`src/rtl/morph_3x3_filter.sv`:
```
// morph_3x3_filter
// Binary erosion/dilation over a streamed 3x3 window. Each window pixel is
// thresholded to one bit, the nine bits are AND-reduced (erosion) or
// OR-reduced (dilation), and the result is emitted as 8'hFF / 8'h00.
// Window columns 0 and 1 produce BORDER_VAL instead. The reduction mode is
// latched on the first window of a frame and held until the next frame.
// Fixed two-cycle latency, no backpressure; output gaps follow input gaps.

module morph_3x3_filter #(
  parameter logic [15:0] CNT_COL_MAX = 16'd1023,
  parameter logic [15:0] CNT_ROW_MAX = 16'd765,
  parameter logic [7:0]  THRESH      = 8'd128,
  parameter logic [7:0]  BORDER_VAL  = 8'h00
) (
  input  logic       clk,
  input  logic       rst_n,
  input  logic       mode_sel,
  input  logic       data_en,
  input  logic [7:0] p11,
  input  logic [7:0] p12,
  input  logic [7:0] p13,
  input  logic [7:0] p21,
  input  logic [7:0] p22,
  input  logic [7:0] p23,
  input  logic [7:0] p31,
  input  logic [7:0] p32,
  input  logic [7:0] p33,
  output logic       dout_en,
  output logic [7:0] dout,
  output logic       frame_done
);

  // Window position counters and the per-frame mode latch
  logic [15:0] col_q, col_d;
  logic [15:0] row_q, row_d;
  logic        mode_q, mode_d;

  // Stage 1 registers: thresholded bits plus side-band flags
  logic [8:0]  bits1_q, bits1_d;
  logic        valid1_q, valid1_d;
  logic        border1_q, border1_d;
  logic        last1_q, last1_d;
  logic        mode1_q, mode1_d;

  // Stage 2 registers: the visible outputs
  logic        dout_en_q, dout_en_d;
  logic [7:0]  dout_q, dout_d;
  logic        frame_done_q, frame_done_d;

  logic        first_win;
  logic        col_wrap;
  logic        eff_mode;
  logic        reduce_bit;

  // Track window column/row and latch the mode on the first window of a frame
  always_comb begin
    first_win = (col_q == 16'd0) && (row_q == 16'd0);
    col_wrap  = (col_q == CNT_COL_MAX);
    eff_mode  = first_win ? mode_sel : mode_q;
    col_d     = col_q;
    row_d     = row_q;
    mode_d    = mode_q;
    if (data_en) begin
      if (first_win) begin
        mode_d = mode_sel;
      end
      if (col_wrap) begin
        col_d = 16'd0;
        row_d = (row_q == CNT_ROW_MAX) ? 16'd0 : row_q + 16'd1;
      end else begin
        col_d = col_q + 16'd1;
      end
    end
  end

  // Stage 1: binarize every window pixel and capture the window's flags
  always_comb begin
    bits1_d   = {p33 >= THRESH, p32 >= THRESH, p31 >= THRESH,
                 p23 >= THRESH, p22 >= THRESH, p21 >= THRESH,
                 p13 >= THRESH, p12 >= THRESH, p11 >= THRESH};
    valid1_d  = data_en;
    border1_d = (col_q < 16'd2);
    last1_d   = col_wrap && (row_q == CNT_ROW_MAX);
    mode1_d   = eff_mode;
  end

  // Stage 2: reduce the nine bits and form the output pixel, holding dout when idle
  always_comb begin
    reduce_bit   = mode1_q ? (|bits1_q) : (&bits1_q);
    dout_en_d    = valid1_q;
    frame_done_d = valid1_q & last1_q;
    dout_d       = dout_q;
    if (valid1_q) begin
      if (border1_q) begin
        dout_d = BORDER_VAL;
      end else begin
        dout_d = reduce_bit ? 8'hFF : 8'h00;
      end
    end
  end

  // All state registers with synchronous active-low clear
  always_ff @(posedge clk) begin
    if (!rst_n) begin
      col_q        <= 16'd0;
      row_q        <= 16'd0;
      mode_q       <= 1'b0;
      bits1_q      <= 9'd0;
      valid1_q     <= 1'b0;
      border1_q    <= 1'b0;
      last1_q      <= 1'b0;
      mode1_q      <= 1'b0;
      dout_en_q    <= 1'b0;
      dout_q       <= 8'h00;
      frame_done_q <= 1'b0;
    end else begin
      col_q        <= col_d;
      row_q        <= row_d;
      mode_q       <= mode_d;
      bits1_q      <= bits1_d;
      valid1_q     <= valid1_d;
      border1_q    <= border1_d;
      last1_q      <= last1_d;
      mode1_q      <= mode1_d;
      dout_en_q    <= dout_en_d;
      dout_q       <= dout_d;
      frame_done_q <= frame_done_d;
    end
  end

  assign dout_en    = dout_en_q;
  assign dout       = dout_q;
  assign frame_done = frame_done_q;

endmodule
```
`config.mk`:
```
export PLATFORM = asap7
export DESIGN_NAME = morph_3x3_filter
export DESIGN_NICKNAME = d
export VERILOG_FILES = /design/src/rtl/morph_3x3_filter.sv
export SDC_FILE = /design/constraint.sdc
export NUM_CORES = 1
export LEC_CHECK = 0
export ABC_AREA = 0
export BUFFER_PORTS_ARGS = -buffer_cell BUFx2_ASAP7_75t_R
export CAP_MARGIN = 20
export CORE_AREA = 3 3 11.1 11.3
export CORNER = BC
export CTS_CLUSTER_SIZE = 16
export DETAILED_ROUTE_END_ITERATION = 8
export DIE_AREA = 0 0 14.1 14.3
export PLACE_DENSITY = 0.77
export SLEW_MARGIN = 0
export SYNTH_ARGS = -nofsm -noshare
export SYNTH_HDL_FRONTEND = slang
export SYNTH_SLANG_ARGS = --single-unit
```
`constraint.sdc`:
```
# times in ps, capacitances in fF
create_clock -name clk -period 250 [get_ports clk]
set_input_delay 25 -clock clk [delete_from_list [all_inputs] [get_ports clk]]
set_output_delay 25 -clock clk [all_outputs]
set_load 10 [all_outputs]
```
Yosys cells after proc, flatten, opt, wreduce, memory -nomap -nowiden --
Index checks and enable logic that the tools add are counted.
Cells by class: $lt $le $gt $ge 10, $add $sub $neg 2, reduce and logical (&&, ||, !) cells 7, muxes and demuxes 6, equality and inequality tests 2, bitwise logic cells 1
Operators with widths (count):
- >= comparator 8 bit, second input constant | 9
- adder 16 x 1 -> 16 bit, second input constant | 2
- equality test 16 x 10 -> 1 bit, second input constant | 2
- zero test 16 bit | 2
- 2-to-1 mux 16 bit | 2
- < comparator 16 x 2 -> 1 bit, second input constant | 1
- 2-to-1 mux 8 bit | 2
- AND reduction 9 bit | 1
- OR reduction 9 bit | 1
- logical AND 1 bit | 2
- 2-to-1 mux 1 bit | 2
- AND reduction 2 bit | 1
- bitwise AND 1 bit | 1
Word-level totals: input bits 76, logic and storage cells 39, output and inout bits 10, register bits after elaboration 56

Logic depth before layout (Yosys ltp) --
depth in word-level cells 4, mapped depth 7, depth with buffers taken out 5

Worst setup path before layout --
Ideal clock, no wire load.
path type register to register, start register col_q[1], end register row_q[11], data arrival time 207.4 ps, path slack 27.6 ps, clock period less this slack 222.4 ps, library setup time 15.0 ps, stages on the path, launching flop included 6, buffers on the path 0, data required time 235.0 ps, cell sequence DFFHQNx1 OR5x1 OR4x2 OR4x2 XOR2x2 AND2x2
Between the ends: word-level cells in the longest chain between the ends 2
RTL lines:
- from (decl) | RTL line 34 | logic [15:0] col_q, col_d;
- from (signal assigned) | RTL line 117 | col_q <= col_d;
- equality test 16 x 10 -> 1 bit | RTL line 58 | col_wrap = (col_q == CNT_COL_MAX);
- AND reduction 2 bit (no source line)
- to (signal assigned) | RTL line 118 | row_q <= row_d;
- to (decl) | RTL line 35 | logic [15:0] row_q, row_d;
Every way passes these cells. A chain may end at the register's enable or synchronous reset.

Final worst setup path --
start register col_q[5], end register row_q[11]
Same word-level chain as after synthesis.

==> out/summary.txt <==
DRT
---------------------------------------------------------------------------------
DRT Pass-1 Iters ...................................................            3
Final ANT Viol Nets ................................................            0
Detail-routed net length per standard cell .........................      1.70 um
Violation count after the first detailed-routing iteration .........           58
Via density per instance ...........................................         6.71
M3 WL post-DR ......................................................       246 um
Via count ..........................................................         2247
M4 layer wire length in the routed design ..........................        44 um
M2 wire length .....................................................       264 um
Total Wirelength ...................................................       570 um
Post-detailed-route DRC marker count ...............................            0

MIN PATH
---------------------------------------------------------------------------------
Worst hold path type ...............................................    in -> reg
Worst hold stages ..................................................            3

CRITICAL PATH
---------------------------------------------------------------------------------
Worst Path Required ................................................       285 ps
Worst setup EP type ................................................         flop
Worst-case reg-to-reg path depth ...................................            5
Startpoint types ...................................................         flop
Arrival time of the worst setup path ...............................       261 ps
Worst path slowest cell ............................................     DFFHQNx1
Slowest Stage Delay on Critical Path ...............................        49 ps
CP Class ...........................................................   reg -> reg
Cell occurring most often along the worst timing path ..............        OR4x2
Critical Path, Cell by Cell ........................................ OR5x1, OR4x2, OR4x2, XOR2x2, AND2x2
Highest fanout seen on the critical path ...........................            5

CLOCK NETWORK
---------------------------------------------------------------------------------
Number of hold-repair buffers added at the cts stage ...............            9
# H-tree levels ....................................................            2
Bufs on Longest Clock Path .........................................            2
CTS tree ...........................................................        built
Number of sinks on the clock net ...................................           49
Clock latency reported for the late side of the worst-skew pair ....        43 ps
Setup Fix Bufs, Post-CTS ...........................................            0
CTS root buffer ....................................................        BUFx2
Number of buffers inserted during clock tree synthesis .............            5
Count of instances resized after the clock tree is built ...........            0
Register clock-pin slew on the reported worst setup and hold paths .        35 ps

GLOBAL ROUTING
---------------------------------------------------------------------------------
Overall global routing resource usage ..............................        3.39%
Largest net degree at the start of global routing ..................           29
Vias in the first global route .....................................         1994
First-pass GRT wire length .........................................       917 um
Gr ovfl total ......................................................            0

SYNTHESIS
---------------------------------------------------------------------------------
Yosys warnings .....................................................            1
Yosys top cell area share ..........................................        43.8%
Xor/xnor share of the synthesized area .............................        3.44%
Area fraction in and, or, nand and nor cells after synthesis .......        37.2%
Adder-cell share of the synthesized area ...........................           0%
Mean cell area of the mapped netlist ...............................    0.134 um2
Netlist cell types .................................................           32
Post-synthesis net count ...........................................          320
Part of the Yosys area used for sequential elements ................        43.8%
Compound-cell area share of the yosys netlist ......................        9.34%
Register bit count reported by yosys ...............................           49
Post-Syn Area ......................................................     32.6 um2
Cells taking the most area after synthesis ......................... DFFHQNx1 44%, AND3x1 7.0%, AND2x2 5.1%, OR3x1 3.8%, NAND2x1 3.2%
Mapped Cells .......................................................          244
Cell type contributing the most total cell area after synthesis ....     DFFHQNx1
Largest family of logic cells by synthesized area .................. simple AND/OR/NAND/NOR gates

POWER
---------------------------------------------------------------------------------
Maximum ir drop on the vdd rail ....................................      4.53 mV
Portion of total power attributed to combinational logic ...........         6.3%
Total internal power ...............................................     0.508 mW
Power dissipated by switching net loads ............................     0.127 mW
Leakage Power ......................................................      24.6 nW
Clk pwr share ......................................................        45.9%
Power density normalized to cell area .............................. 16800 nW/um2
Fraction of power consumed by sequential logic .....................        47.8%
Switching portion of total power ...................................        20.0%

FINISH
---------------------------------------------------------------------------------
Regs by FF count ................................................... col_q x16, row_q x16, bits1_q x9
Relative area change from synthesis to final layout ................        16.0%
Proportion of layout cells with a drive suffix above 1 .............        34.7%
Post-Route Utilization .............................................        60.0%
Antenna diode instance count .......................................            0
Total number of nets in the final design ...........................          352

STA
---------------------------------------------------------------------------------
Transition time of the tightest slew-check pin .....................      71.4 ps
Worst clock skew ...................................................      4.51 ps
Final clock period utilization by the worst path ...................        90.2%
Slew HR ............................................................        77.7%
RSZ-0062 raised after global routing ...............................           no
Max Clock Freq .....................................................     4430 MHz
Number of max-slew violations in the final report ..................            0
Setup TNS ..........................................................         0 ps
Final-report setup violation count .................................            0
Final number of hold-violating endpoints ...........................            0
Final period demand of the worst path ..............................       226 ps

PLACEMENT
---------------------------------------------------------------------------------
Number of port buffers .............................................           22
GPL Wtd Cong .......................................................        0.527
Half-perimeter wire length after placement .........................       412 um

FLOORPLANNING
---------------------------------------------------------------------------------
Row count ..........................................................           29
Die footprint ......................................................      202 um2
Height of the chip .................................................      14.3 um
Number of primary I/O pins .........................................           86
Floorplan die width ................................................      14.1 um
Area of the core region ............................................     63.0 um2
Effective utilization at floorplan .................................        51.8%

RUN
---------------------------------------------------------------------------------
Max-cap violations .................................................            0

RUN STATUS
---------------------------------------------------------------------------------
Result of the run .................................................. complete, no violations

[metal layers]
metal	up-vias	GRT usage, %	part of all wire, %
M7	-	0	0
M6	0	0	0
M5	0	0.897	2.6
M4	19	1.11	7.7
M3	99	5.99	43
M2	1195	8.44	46
M1	934	-	-
[cells in the final DEF (no fill, tap or decap), types with 8 or more instances in the layout]
master,synthesis,final
AO21x1,8,8
NAND2x1,12,12
AND2x2,19,19
OR2x2,11,11
OAI21x1,8,8
AND4x1,9,9
AND3x1,26,26
OR3x1,14,14
INVx1,18,18
AO32x1,8,8
BUFx2,13,38
DFFHQNx1,49,49
OR4x1,10,10
[power by group through the flow]
stage	clock [mW]	sequential [mW]	combinational, mW
final	0.291	0.303	0.0400
after global routing	0.301	0.304	0.0420
after CTS	0.292	0.303	0.0396
after detailed placement	0	0.314	0.0363
after global placement	0	0.314	0.0360
after floorplan	0	0.315	0.0273
[worst max-delay path: cells and delay by family, from the launching register on]
family | cells | cell delay, ps
simple gates | 4 | 140
flops | 1 | 49
xor+xnor | 1 | 28
[path summary, 6_finish.rpt]
| path | startpoint | endpoint | slack (ps) |
|---|---|---|---|
| worst max-delay path | col_q[5] | row_q[11] | 24 |
| worst max register to register | col_q[5] | row_q[11] | 24 |
| worst min-delay path | p23[7] | bits1_q[5] | 3 |
| worst min register to register | last1_q | frame_done | 39 |
[stage by stage]
step	setup slack (ps)	hold WS [ps]	total power [mW]	instances	instance area [um2]
finish	24.4	2.68	0.635	335	37.8
global route	18.3	0.311	0.647	335	37.8
CTS	24.6	1.52	0.635	333	37.7
detailed placement	25.6	38.0	0.351	316	35.3
global placement	25.8	37.9	0.350	316	35.3
floorplan	27.6	27.2	0.343	244	32.6
[cells in the mapped netlist]
master and instances:
OR2x4 1, XNOR2x2 2, OR3x2 1, AND3x2 1, OR4x1 10, OR2x2 11, BUFx6f 1, XOR2x2 5
OR5x1 7, AND3x1 26, BUFx3 1, DFFHQNx1 49, OAI21x1 8, NOR2x1 2, AND2x2 19, NAND3x1 1
AND4x2 1, AND4x1 9, OR3x4 1, INVx1 18, INVx2 1, NOR3x1 3, AND5x1 5, AO21x1 8
OR4x2 2, AO32x1 8, AO221x2 1, OR3x1 14, BUFx2 13, AOI21x1 1, NAND2x1 12, OA21x2 2
[cell families (layout without fill, tap and decap cells)]
family,after synthesis,in the layout
AOI/OAI and AO/OA,28,28
xor gates and xnor gates,7,7
buffers and inverters,34,67
DFF,49,49
and+or+nand+nor,126,126
[layout make-up]
| type | count | area, um2 |
|---|---|---|
| clock buffers | 8 | 1.68 |
| inverters | 19 | 0.846 |
| repair buffers | 40 | 3.02 |
| multi-input cells | 161 | 16.3 |
| fillers | 338 | 25.2 |
| flip-flops and latches | 49 | 14.3 |
| well taps | 58 | 1.69 |
No activity file was read; power rests on OpenSTA's default activity.
